**src/rtl/riscv_pkg.sv**
```systemverilog
// Shared pipeline definitions: NOP encoding, hazard FSM state encoding, counter width
// and the load-use detection helper.
package riscv_pkg;

   localparam logic [31:0] NOP_INSN = 32'h00000013;
   localparam int          CNT_W    = 16;

   typedef enum logic [1:0] {
      BOOT    = 2'd0,
      RUN     = 2'd1,
      DFREEZE = 2'd2
   } hz_state_t;

   // rd=x0 is never a real destination, so it can never cause a load-use hit.
   function automatic logic load_use_hit(input logic       mem_read,
                                         input logic [4:0] rd,
                                         input logic [4:0] rs1,
                                         input logic       use1,
                                         input logic [4:0] rs2,
                                         input logic       use2);
      return mem_read && (rd != 5'd0) &&
             ((use1 && (rs1 == rd)) || (use2 && (rs2 == rd)));
   endfunction

endpackage

```
**src/rtl/hazard_ctrl_if.sv**
```systemverilog
// Hazard-control bundle between the pipeline datapath (master) and the hazard unit (slave).
interface hazard_ctrl_if;
   import riscv_pkg::*;

   logic [4:0]       id_rs1;
   logic [4:0]       id_rs2;
   logic             id_uses_rs1;
   logic             id_uses_rs2;
   logic [4:0]       ex_rd;
   logic             ex_mem_read;
   logic             ex_branch_taken;
   // imem_valid qualifies fetch data in the cycle it is high; there is no ready back to
   // the fetch side, a missing word is absorbed by holding the PC and bubbling IF/ID.
   logic             imem_valid;
   logic             dmem_busy;
   logic             cnt_clr;
   logic             pc_en;
   logic             q1q2_en;
   logic             q1q2_flush;
   logic             q2q3_en;
   logic             q2q3_flush;
   logic [1:0]       state_o;
   logic [CNT_W-1:0] stall_cnt;
   logic [CNT_W-1:0] flush_cnt;

   modport master (
      output id_rs1, id_rs2, id_uses_rs1, id_uses_rs2, ex_rd, ex_mem_read,
             ex_branch_taken, imem_valid, dmem_busy, cnt_clr,
      input  pc_en, q1q2_en, q1q2_flush, q2q3_en, q2q3_flush, state_o,
             stall_cnt, flush_cnt
   );

   modport slave (
      input  id_rs1, id_rs2, id_uses_rs1, id_uses_rs2, ex_rd, ex_mem_read,
             ex_branch_taken, imem_valid, dmem_busy, cnt_clr,
      output pc_en, q1q2_en, q1q2_flush, q2q3_en, q2q3_flush, state_o,
             stall_cnt, flush_cnt
   );

endinterface

```
**src/rtl/sat_counter.sv**
```systemverilog
// Event counter that sticks at all-ones; a synchronous clear beats a same-cycle increment.
module sat_counter
   import riscv_pkg::*;
#(
   parameter int W = CNT_W
) (
   input  logic         clk,
   input  logic         rst_n,
   input  logic         clr,
   input  logic         inc,
   output logic [W-1:0] cnt
);

   always_ff @(posedge clk or negedge rst_n) begin
      if (!rst_n) begin
         cnt <= '0;
      end else if (clr) begin
         cnt <= '0;
      end else if (inc && (cnt != '1)) begin
         cnt <= cnt + W'(1);
      end
   end

endmodule

```
**src/rtl/hazard_ctrl.sv**
```systemverilog
// Pipeline hazard unit: boot flush, data-memory freeze, branch redirect, load-use and
// fetch-miss stalls, plus stall/flush performance counters.
module hazard_ctrl
   import riscv_pkg::*;
(
   input logic          clk,
   input logic          rst_n,
   hazard_ctrl_if.slave hz
);

   hz_state_t state;
   logic      boot_cnt;
   logic      branch_pending;
   logic      run_eval;
   logic      freeze;
   logic      redirect;
   logic      load_use;
   logic      stall_ev;
   logic      pc_en_c, q1q2_en_c, q1q2_flush_c, q2q3_en_c, q2q3_flush_c;

   // A DFREEZE cycle with dmem_busy low is already treated as a RUN cycle.
   always_comb begin
      load_use = load_use_hit(hz.ex_mem_read, hz.ex_rd, hz.id_rs1, hz.id_uses_rs1,
                              hz.id_rs2, hz.id_uses_rs2);
      run_eval = (state != BOOT) && !hz.dmem_busy;
      freeze   = (state != BOOT) && hz.dmem_busy;
      redirect = run_eval && (hz.ex_branch_taken || branch_pending);
      stall_ev = run_eval && !redirect && (load_use || !hz.imem_valid);
   end

   always_comb begin
      pc_en_c      = 1'b0;
      q1q2_en_c    = 1'b0;
      q1q2_flush_c = 1'b0;
      q2q3_en_c    = 1'b0;
      q2q3_flush_c = 1'b0;
      if (!rst_n) begin
         q1q2_flush_c = 1'b1;
         q2q3_flush_c = 1'b1;
      end else if (state == BOOT) begin
         q1q2_en_c    = 1'b1;
         q1q2_flush_c = 1'b1;
         q2q3_en_c    = 1'b1;
         q2q3_flush_c = 1'b1;
      end else if (freeze) begin
         pc_en_c = 1'b0;
      end else if (redirect) begin
         pc_en_c      = 1'b1;
         q1q2_en_c    = 1'b1;
         q1q2_flush_c = 1'b1;
         q2q3_en_c    = 1'b1;
         q2q3_flush_c = 1'b1;
      end else if (load_use) begin
         q2q3_en_c    = 1'b1;
         q2q3_flush_c = 1'b1;
      end else if (!hz.imem_valid) begin
         q1q2_en_c    = 1'b1;
         q1q2_flush_c = 1'b1;
         q2q3_en_c    = 1'b1;
      end else begin
         pc_en_c   = 1'b1;
         q1q2_en_c = 1'b1;
         q2q3_en_c = 1'b1;
      end
   end

   always_ff @(posedge clk or negedge rst_n) begin
      if (!rst_n) begin
         state          <= BOOT;
         boot_cnt       <= 1'b0;
         branch_pending <= 1'b0;
      end else begin
         case (state)
            BOOT: begin
               boot_cnt <= ~boot_cnt;
               if (boot_cnt) state <= RUN;
            end
            RUN, DFREEZE: begin
               if (hz.dmem_busy) begin
                  state <= DFREEZE;
                  // A branch resolved during the freeze must not be lost.
                  if (hz.ex_branch_taken) branch_pending <= 1'b1;
               end else begin
                  state          <= RUN;
                  branch_pending <= 1'b0;
               end
            end
            default: begin
               state          <= BOOT;
               boot_cnt       <= 1'b0;
               branch_pending <= 1'b0;
            end
         endcase
      end
   end

   sat_counter #(.W(CNT_W)) u_stall_cnt (
      .clk   (clk),
      .rst_n (rst_n),
      .clr   (hz.cnt_clr),
      .inc   (stall_ev),
      .cnt   (hz.stall_cnt)
   );

   sat_counter #(.W(CNT_W)) u_flush_cnt (
      .clk   (clk),
      .rst_n (rst_n),
      .clr   (hz.cnt_clr),
      .inc   (redirect),
      .cnt   (hz.flush_cnt)
   );

   assign hz.pc_en      = pc_en_c;
   assign hz.q1q2_en    = q1q2_en_c;
   assign hz.q1q2_flush = q1q2_flush_c;
   assign hz.q2q3_en    = q2q3_en_c;
   assign hz.q2q3_flush = q2q3_flush_c;
   assign hz.state_o    = state;

endmodule

```
**src/flat_wrapper.sv**
```systemverilog
// flat-port wrapper written by rule: the top's interface ports become plain ports
module hazard_ctrl_flat import riscv_pkg::*;
  (clk, rst_n, hz_id_rs1, hz_id_rs2, hz_id_uses_rs1, hz_id_uses_rs2, hz_ex_rd, hz_ex_mem_read, hz_ex_branch_taken, hz_imem_valid, hz_dmem_busy, hz_cnt_clr, hz_pc_en, hz_q1q2_en, hz_q1q2_flush, hz_q2q3_en, hz_q2q3_flush, hz_state_o, hz_stall_cnt, hz_flush_cnt);
  hazard_ctrl_if hz_i ();
  input logic clk;
  input logic rst_n;
  input wire logic [$bits(hz_i.id_rs1)-1:0] hz_id_rs1;
  input wire logic [$bits(hz_i.id_rs2)-1:0] hz_id_rs2;
  input wire logic [$bits(hz_i.id_uses_rs1)-1:0] hz_id_uses_rs1;
  input wire logic [$bits(hz_i.id_uses_rs2)-1:0] hz_id_uses_rs2;
  input wire logic [$bits(hz_i.ex_rd)-1:0] hz_ex_rd;
  input wire logic [$bits(hz_i.ex_mem_read)-1:0] hz_ex_mem_read;
  input wire logic [$bits(hz_i.ex_branch_taken)-1:0] hz_ex_branch_taken;
  input wire logic [$bits(hz_i.imem_valid)-1:0] hz_imem_valid;
  input wire logic [$bits(hz_i.dmem_busy)-1:0] hz_dmem_busy;
  input wire logic [$bits(hz_i.cnt_clr)-1:0] hz_cnt_clr;
  output wire logic [$bits(hz_i.pc_en)-1:0] hz_pc_en;
  output wire logic [$bits(hz_i.q1q2_en)-1:0] hz_q1q2_en;
  output wire logic [$bits(hz_i.q1q2_flush)-1:0] hz_q1q2_flush;
  output wire logic [$bits(hz_i.q2q3_en)-1:0] hz_q2q3_en;
  output wire logic [$bits(hz_i.q2q3_flush)-1:0] hz_q2q3_flush;
  output wire logic [$bits(hz_i.state_o)-1:0] hz_state_o;
  output wire logic [$bits(hz_i.stall_cnt)-1:0] hz_stall_cnt;
  output wire logic [$bits(hz_i.flush_cnt)-1:0] hz_flush_cnt;
  assign hz_i.id_rs1 = hz_id_rs1;
  assign hz_i.id_rs2 = hz_id_rs2;
  assign hz_i.id_uses_rs1 = hz_id_uses_rs1;
  assign hz_i.id_uses_rs2 = hz_id_uses_rs2;
  assign hz_i.ex_rd = hz_ex_rd;
  assign hz_i.ex_mem_read = hz_ex_mem_read;
  assign hz_i.ex_branch_taken = hz_ex_branch_taken;
  assign hz_i.imem_valid = hz_imem_valid;
  assign hz_i.dmem_busy = hz_dmem_busy;
  assign hz_i.cnt_clr = hz_cnt_clr;
  assign hz_pc_en = hz_i.pc_en;
  assign hz_q1q2_en = hz_i.q1q2_en;
  assign hz_q1q2_flush = hz_i.q1q2_flush;
  assign hz_q2q3_en = hz_i.q2q3_en;
  assign hz_q2q3_flush = hz_i.q2q3_flush;
  assign hz_state_o = hz_i.state_o;
  assign hz_stall_cnt = hz_i.stall_cnt;
  assign hz_flush_cnt = hz_i.flush_cnt;
  hazard_ctrl u_core (.clk(clk), .rst_n(rst_n), .hz(hz_i));
endmodule
```
**config.mk**
```make
export PLATFORM = asap7
export DESIGN_NAME = hazard_ctrl_flat
export DESIGN_NICKNAME = d
export VERILOG_FILES = /design/src/rtl/riscv_pkg.sv /design/src/rtl/hazard_ctrl_if.sv /design/src/rtl/sat_counter.sv /design/src/rtl/hazard_ctrl.sv /design/src/flat_wrapper.sv
export SDC_FILE = /design/constraint.sdc
export NUM_CORES = 1
export LEC_CHECK = 0
export BUFFER_PORTS_ARGS = -buffer_cell BUFx2_ASAP7_75t_R
export CAP_MARGIN = 30
export CORE_AREA = 2 2 9.8 10
export CORNER = WC
export DETAILED_ROUTE_END_ITERATION = 10
export DIE_AREA = 0 0 11.8 12
export PLACE_DENSITY_LB_ADDON = 0.3
export REMOVE_ABC_BUFFERS = 1
export SLEW_MARGIN = 20
export SYNTH_ARGS = -nofsm -noshare
export SYNTH_HDL_FRONTEND = slang
export SYNTH_SLANG_ARGS = --single-unit
```
**constraint.sdc**
```tcl
# times in ps, capacitances in fF
create_clock -name clk -period 1060 [get_ports clk]
set_input_delay 0 -clock clk [delete_from_list [all_inputs] [get_ports clk]]
set_output_delay 0 -clock clk [all_outputs]
set_load 0.5 [all_outputs]
```
=== After elaboration in Yosys (flattened, before gate mapping) ===
Index checks and enable logic that the tools add are counted.

* $add $sub $neg: 2
* Multipliers: 0
* Divide/modulo/power cells: 0
* Order comparisons: 0
* Eq/ne operators: 8
* Shift operators: 0
* Muxes and demuxes: 36
* Bitwise gates (word level): 2
* Reduce and logical (&&, ||, !) cells: 24

{| class="wikitable"
|+ Operator list
! cell !! count
|-
| $mux 16 || 4
|-
| $add 16x1->16 const B || 2
|-
| $ne 16x16->1 const B || 2
|-
| $mux 1 || 27
|-
| $logic_and 1x1->1 || 11
|-
| $eq 5x5->1 || 2
|-
| $reduce_bool 2->1 || 3
|-
| $reduce_bool 5->1 || 1
|-
| $mux 2 || 2
|-
| $pmux 1 s2 || 2
|-
| $pmux 2 s2 || 1
|-
| $logic_not 1->1 || 3
|-
| $logic_or 1x1->1 || 3
|-
| $ne 3x3->1 const B || 1
|-
| $eq 2x1->1 const B || 1
|-
| $eq 2x2->1 const B || 1
|-
| $logic_not 2->1 || 1
|-
| $ne 2x1->1 const B || 1
|-
| $not 1->1 || 2
|-
| $reduce_and 2->1 || 1
|-
| $reduce_or 2->1 || 1
|}

* Flip-flop bits (word level): 36
* Latch bits: 0
* RAM bits: 0
* Memory bits (read-only): 0
* Output and inout port bits: 39
* Word-level logic and storage cells: 77
* Memories: 0

=== Longest topological paths before layout ===
* Depth after elaboration: 9
* Depth in mapped cells: 8
* Mapped depth without buffers: 6

=== Cells and area by module ===
Synthesis repeated with hierarchy kept, for this count alone.

* Cells, all modules: 249
* Area total of the unflattened synthesis: 33.155 um^2

{| class="wikitable"
|+ Modules (own cells, without submodules)
! module !! instances !! cells each !! area each (um^2)
|-
| sat_counter || 2 || 94 || 12.758
|-
| hazard_ctrl || 1 || 61 || 7.640
|}

=== Worst setup path before layout ===
Ideal clock, no wire load.

* Path type: register to register
* Start point: reg u_core.u_flush_cnt.cnt[1]
* End point: reg u_core.u_flush_cnt.cnt[10]
* Arrival time: 485.0 ps
* Slack: 541.8 ps
* Cell stages (with the launch flop): 8
* Path buffers: 1
* Period minus slack after synthesis: 518.2 ps
* Path through: DFFASRHQNx1 -> OR4x1 -> OR5x1 -> OR3x1 -> OR3x1 -> NAND2x1 -> OA211x2 -> BUFx2

* Word-level cells in the longest chain between the ends: 3

{| class="wikitable"
|+ Ends and longest elaborated chain
! item !! RTL line !! RTL
|-
| start, declared || sat_counter.sv:11 || <nowiki>output logic [W-1:0] cnt</nowiki>
|-
| start signal, assigned || sat_counter.sv:20 || <nowiki>cnt <= cnt + W'(1);</nowiki>
|-
| $add 16x1->16 or $ne 16x16->1 (tied branches) || sat_counter.sv:20, sat_counter.sv:19 ||
|-
| $mux 16 or $logic_and 1x1->1 (tied branches) || sat_counter.sv:19 || <nowiki>end else if (inc && (cnt != '1)) begin</nowiki>
|-
| $mux 16 or $reduce_bool 2->1 (tied branches) || - ||
|}

Parallel ways exist; a longest one is shown, timed or not. The select of a mux whose other input is x is not followed.
A chain may end at the register's enable or synchronous reset.

=== Worst setup path after layout ===
* Start point: reg u_core.u_flush_cnt.cnt[1]
* End point: reg u_core.u_flush_cnt.cnt[13]

Same word-level chain as after synthesis.

==> results.yml <==
status:
  outcome: "complete, no violations"
cts:
  ctsHtreeMaxLevel: 2
  clk_latency_ps: 81
  cts_buffers: 5
  cts_setup_buffers: 0
  clkTransAtPathRegs_ps: 58
  clock_sinks: 36
  cts_tree: "built"
  clock_path_buffers: 2
  cts_resized: 0
  root_buffer: "BUFx2"
timing:
  fin_setup_tns_ps: 0
  worst_slew_pin_slew_ps: 241.7
  fin_crit_ps: 553.3
  relSlewSlack_pct: 24.47
  maxSlewViolCount: 0
  fmax_ghz: 1.807
  rsz0062_at_grt: "no"
  hold_violations: 0
  holdWs_ps: 6.286
  setup_viol: 0
  skew_ps: 9.496
  period_share_pct: 52.20
worst_setup_path:
  slowest_delay_ps: 124
  worstPathRequired_ps: 1114
  crit_top_cell: "OR3x1"
  setup.worst_path.end: "u_core.u_flush_cnt.cnt[13]"
  critPathLaunchType: "flip-flop"
  worstPathMaxFanout: 7
  r2r_cells: 6
  startpoint: "u_core.u_flush_cnt.cnt[1]"
  critPathSlowestCell: "DFFASRHQNx1"
  cp_top_family: "simple AND/OR/NAND/NOR gates"
  r2r_start: "u_core.u_flush_cnt.cnt[1]"
  r2r_end: "u_core.u_flush_cnt.cnt[13]"
  critPathArrivalTime_ps: 608
  crit_cells: 6
  crit_type: "flip-flop to flip-flop"
  r2r_slack_ps: 507
  crit_chain: "OR4x1 > OR5x1 > OR3x1 > OR3x1 > OAI21x1 > AND3x2"
  crit_buf_inv: 0
  worstSetupEndpointType: "flip-flop"
die:
  die_w_um: 11.80
  core_um2: 60.46
  boundaryPins: 63
  dieArea_um2: 141.6
  die_y_um: 12
  num_rows: 29
  initial_core_util_pct: 56.98
global_route:
  grt_pass1_vias: 2512
  grt_pass1_wl_um: 1188
  grt.overflow.total: 0
  grt.total_usage_pct: 6.278
  grt_max_degree: 35
logic_synthesis:
  ys_seq_elements: 36
  yosys-top-cells-area: "DFFASRHQNx1, XNOR2x2, INVx1, AO21x1, OR3x1"
  yosysTopAreaCell: "DFFASRHQNx1"
  seq_area_frac_synth_pct: 39.61
  netlist_instances: 261
  yosys_warnings: 1
  syn_area_um2: 34.45
  netlist.area_leader.share_pct: 39.61
  yosys.cell_types.count: 34
  syn_avg_cell_area_um2: 0.1320
routing:
  drtAntennaViolNets: 0
  drt_iter0_drc: 71
  m2Wirelength_um: 235
  routed_wl_um: 747
  viasPerCell: 6.394
  wl_m4_um: 85
  drc_errors: 0
  wl_per_cell_um: 1.774
  dr.pass1.iters: 3
  dr_wl_m3_um: 381
  dr_total_vias: 2692
job:
  cap_violations: 0
final_layout:
  antenna_cells: 0
  fin_util_pct: 70.85
  nFillCells: 325
  nets: 386
  syn_to_final_growth_pct: 24.33
  drive_gt1_share_pct: 39.67
power:
  p_per_area_nw_per_um2: 1701
  ir_drop_mv: 0.6638
  p_leak_nw: 469.6
  total_power_uw: 72.87
placement:
  hpwl_um: 579.3
  place.port_buffers: 62
  routabilityCongestion: 0.5727
min_path:
  hold_path.class: "primary input to flip-flop"
-- cell type report --
| cell class | count | area (um2) | area share, % |
|---|---|---|---|
| Multi-Input combinational cell | 165 | 17.47 | 40.78 |
| Tap cell | 58 | 1.691 | 3.948 |
| Timing Repair Buffer | 79 | 5.876 | 13.72 |
| Clock buffer | 7 | 0.7727 | 1.804 |
| Tie cell | 36 | 1.575 | 3.676 |
| Clock inverter | 1 | 0.1021 | 0.2383 |
| Sequential cell | 36 | 13.65 | 31.86 |
| Inverter | 39 | 1.706 | 3.982 |
-- worst min-delay path, stage by stage --
cell	delay, ps
BUFx2	23
BUFx2	37
AO21x1	33
AND3x1	24
-- metal layers --
layer  track usage, %  part of all wire (%)  up-vias
M1                  -                     -     1035
M2              12.81                    31     1410
M3              12.64                    51      199
M4              2.614                    11       48
M5              2.592                   5.9        0
M6                  0                     0        0
M7                  0                     0        -
-- flip-flops by register name, summed over array words and instances (netlist names) --
register                flops
u_core.hz.state_o           2
u_core.boot_cnt             1
u_core.branch_pending       1
u_core.u_flush_cnt.cnt     16
u_core.u_stall_cnt.cnt     16
-- power by group --
part	leakage (nW)	switching, mW	internal, mW
registers	66.8	0.00318	0.0219
logic	388	0.0127	0.0132
clock network	15.0	0.0110	0.0105
total	470	0.0268	0.0456
-- how the worst min path moves through the flow --
stage | startpoint | endpoint | slack (ps) | depth (start not counted)
3_5_place_dp | rst_n | u_core.hz.state_o[1] | -0.3 | 1
5_1_grt | hz_dmem_busy | u_core.branch_pending | 3 | 4
3_3_place_gp | rst_n | u_core.boot_cnt | -0.8 | 1
2_1_floorplan | rst_n | u_core.boot_cnt | -28 | 0
6_report | hz_dmem_busy | u_core.branch_pending | 6 | 4
4_1_cts | hz_dmem_busy | u_core.branch_pending | 4 | 4
-- synth_stat cells (all sizes together) --
cell type and count:
AND3 14, NOR2 10, NAND2 15, OAI21 7, XOR2 1, OAI22 1, DFFASRHQN 36, INV 39
OA21 11, AOI211 1, AND5 2, XNOR2 14, NOR3 5, AND4 3, AND2 8, BUF 20
OR2 8, OA211 11, OR3 16, AOI21 4, AO21 19, OR5 4, OR4 9, AO32 1
TIEHI 1, AO31 1
-- what timing repair did --
| item | in CTS | in global routing |
|---|---|---|
| setup endpoints to repair | 0 | 0 |
| hold buffers | 14 | 0 |
| hold endpoints to repair | 12 | 0 |
-- cell families after synthesis --
group	Yosys count	synth area share [%]
other cells	1	0.1270
flops	36	39.61
buf+inv	59	9.564
simple gates	94	26.20
xor+xnor	15	7.025
compound gates	56	17.48
-- stage by stage --
step / cells / instance area [um2] / setup slack [ps]
CTS: 419 / 42.57 / 511.4
detailed placement: 397 / 40.68 / 521.8
global placement: 397 / 40.68 / 532.1
finish: 421 / 42.84 / 506.7
global route: 421 / 42.84 / 495.4
floorplan: 276 / 34.39 / 545.0
-- placed cells by master (no fill, tap or decap), drive strengths merged --
cell type / n
OR5: 4
XOR2: 1
AOI211: 1
TIEHI: 36
AND4: 3
OA211: 11
NAND2: 15
AO21: 19
OR4: 9
OA21: 11
AO32: 1
INV: 40
OAI21: 7
OR3: 16
BUF: 86
NOR3: 5
AOI21: 4
OR2: 8
AND5: 2
AND3: 14
AND2: 8
DFFASRHQN: 36
XNOR2: 14
NOR2: 10
AO31: 1
OAI22: 1
No activity file was read; power rests on OpenSTA's default activity.
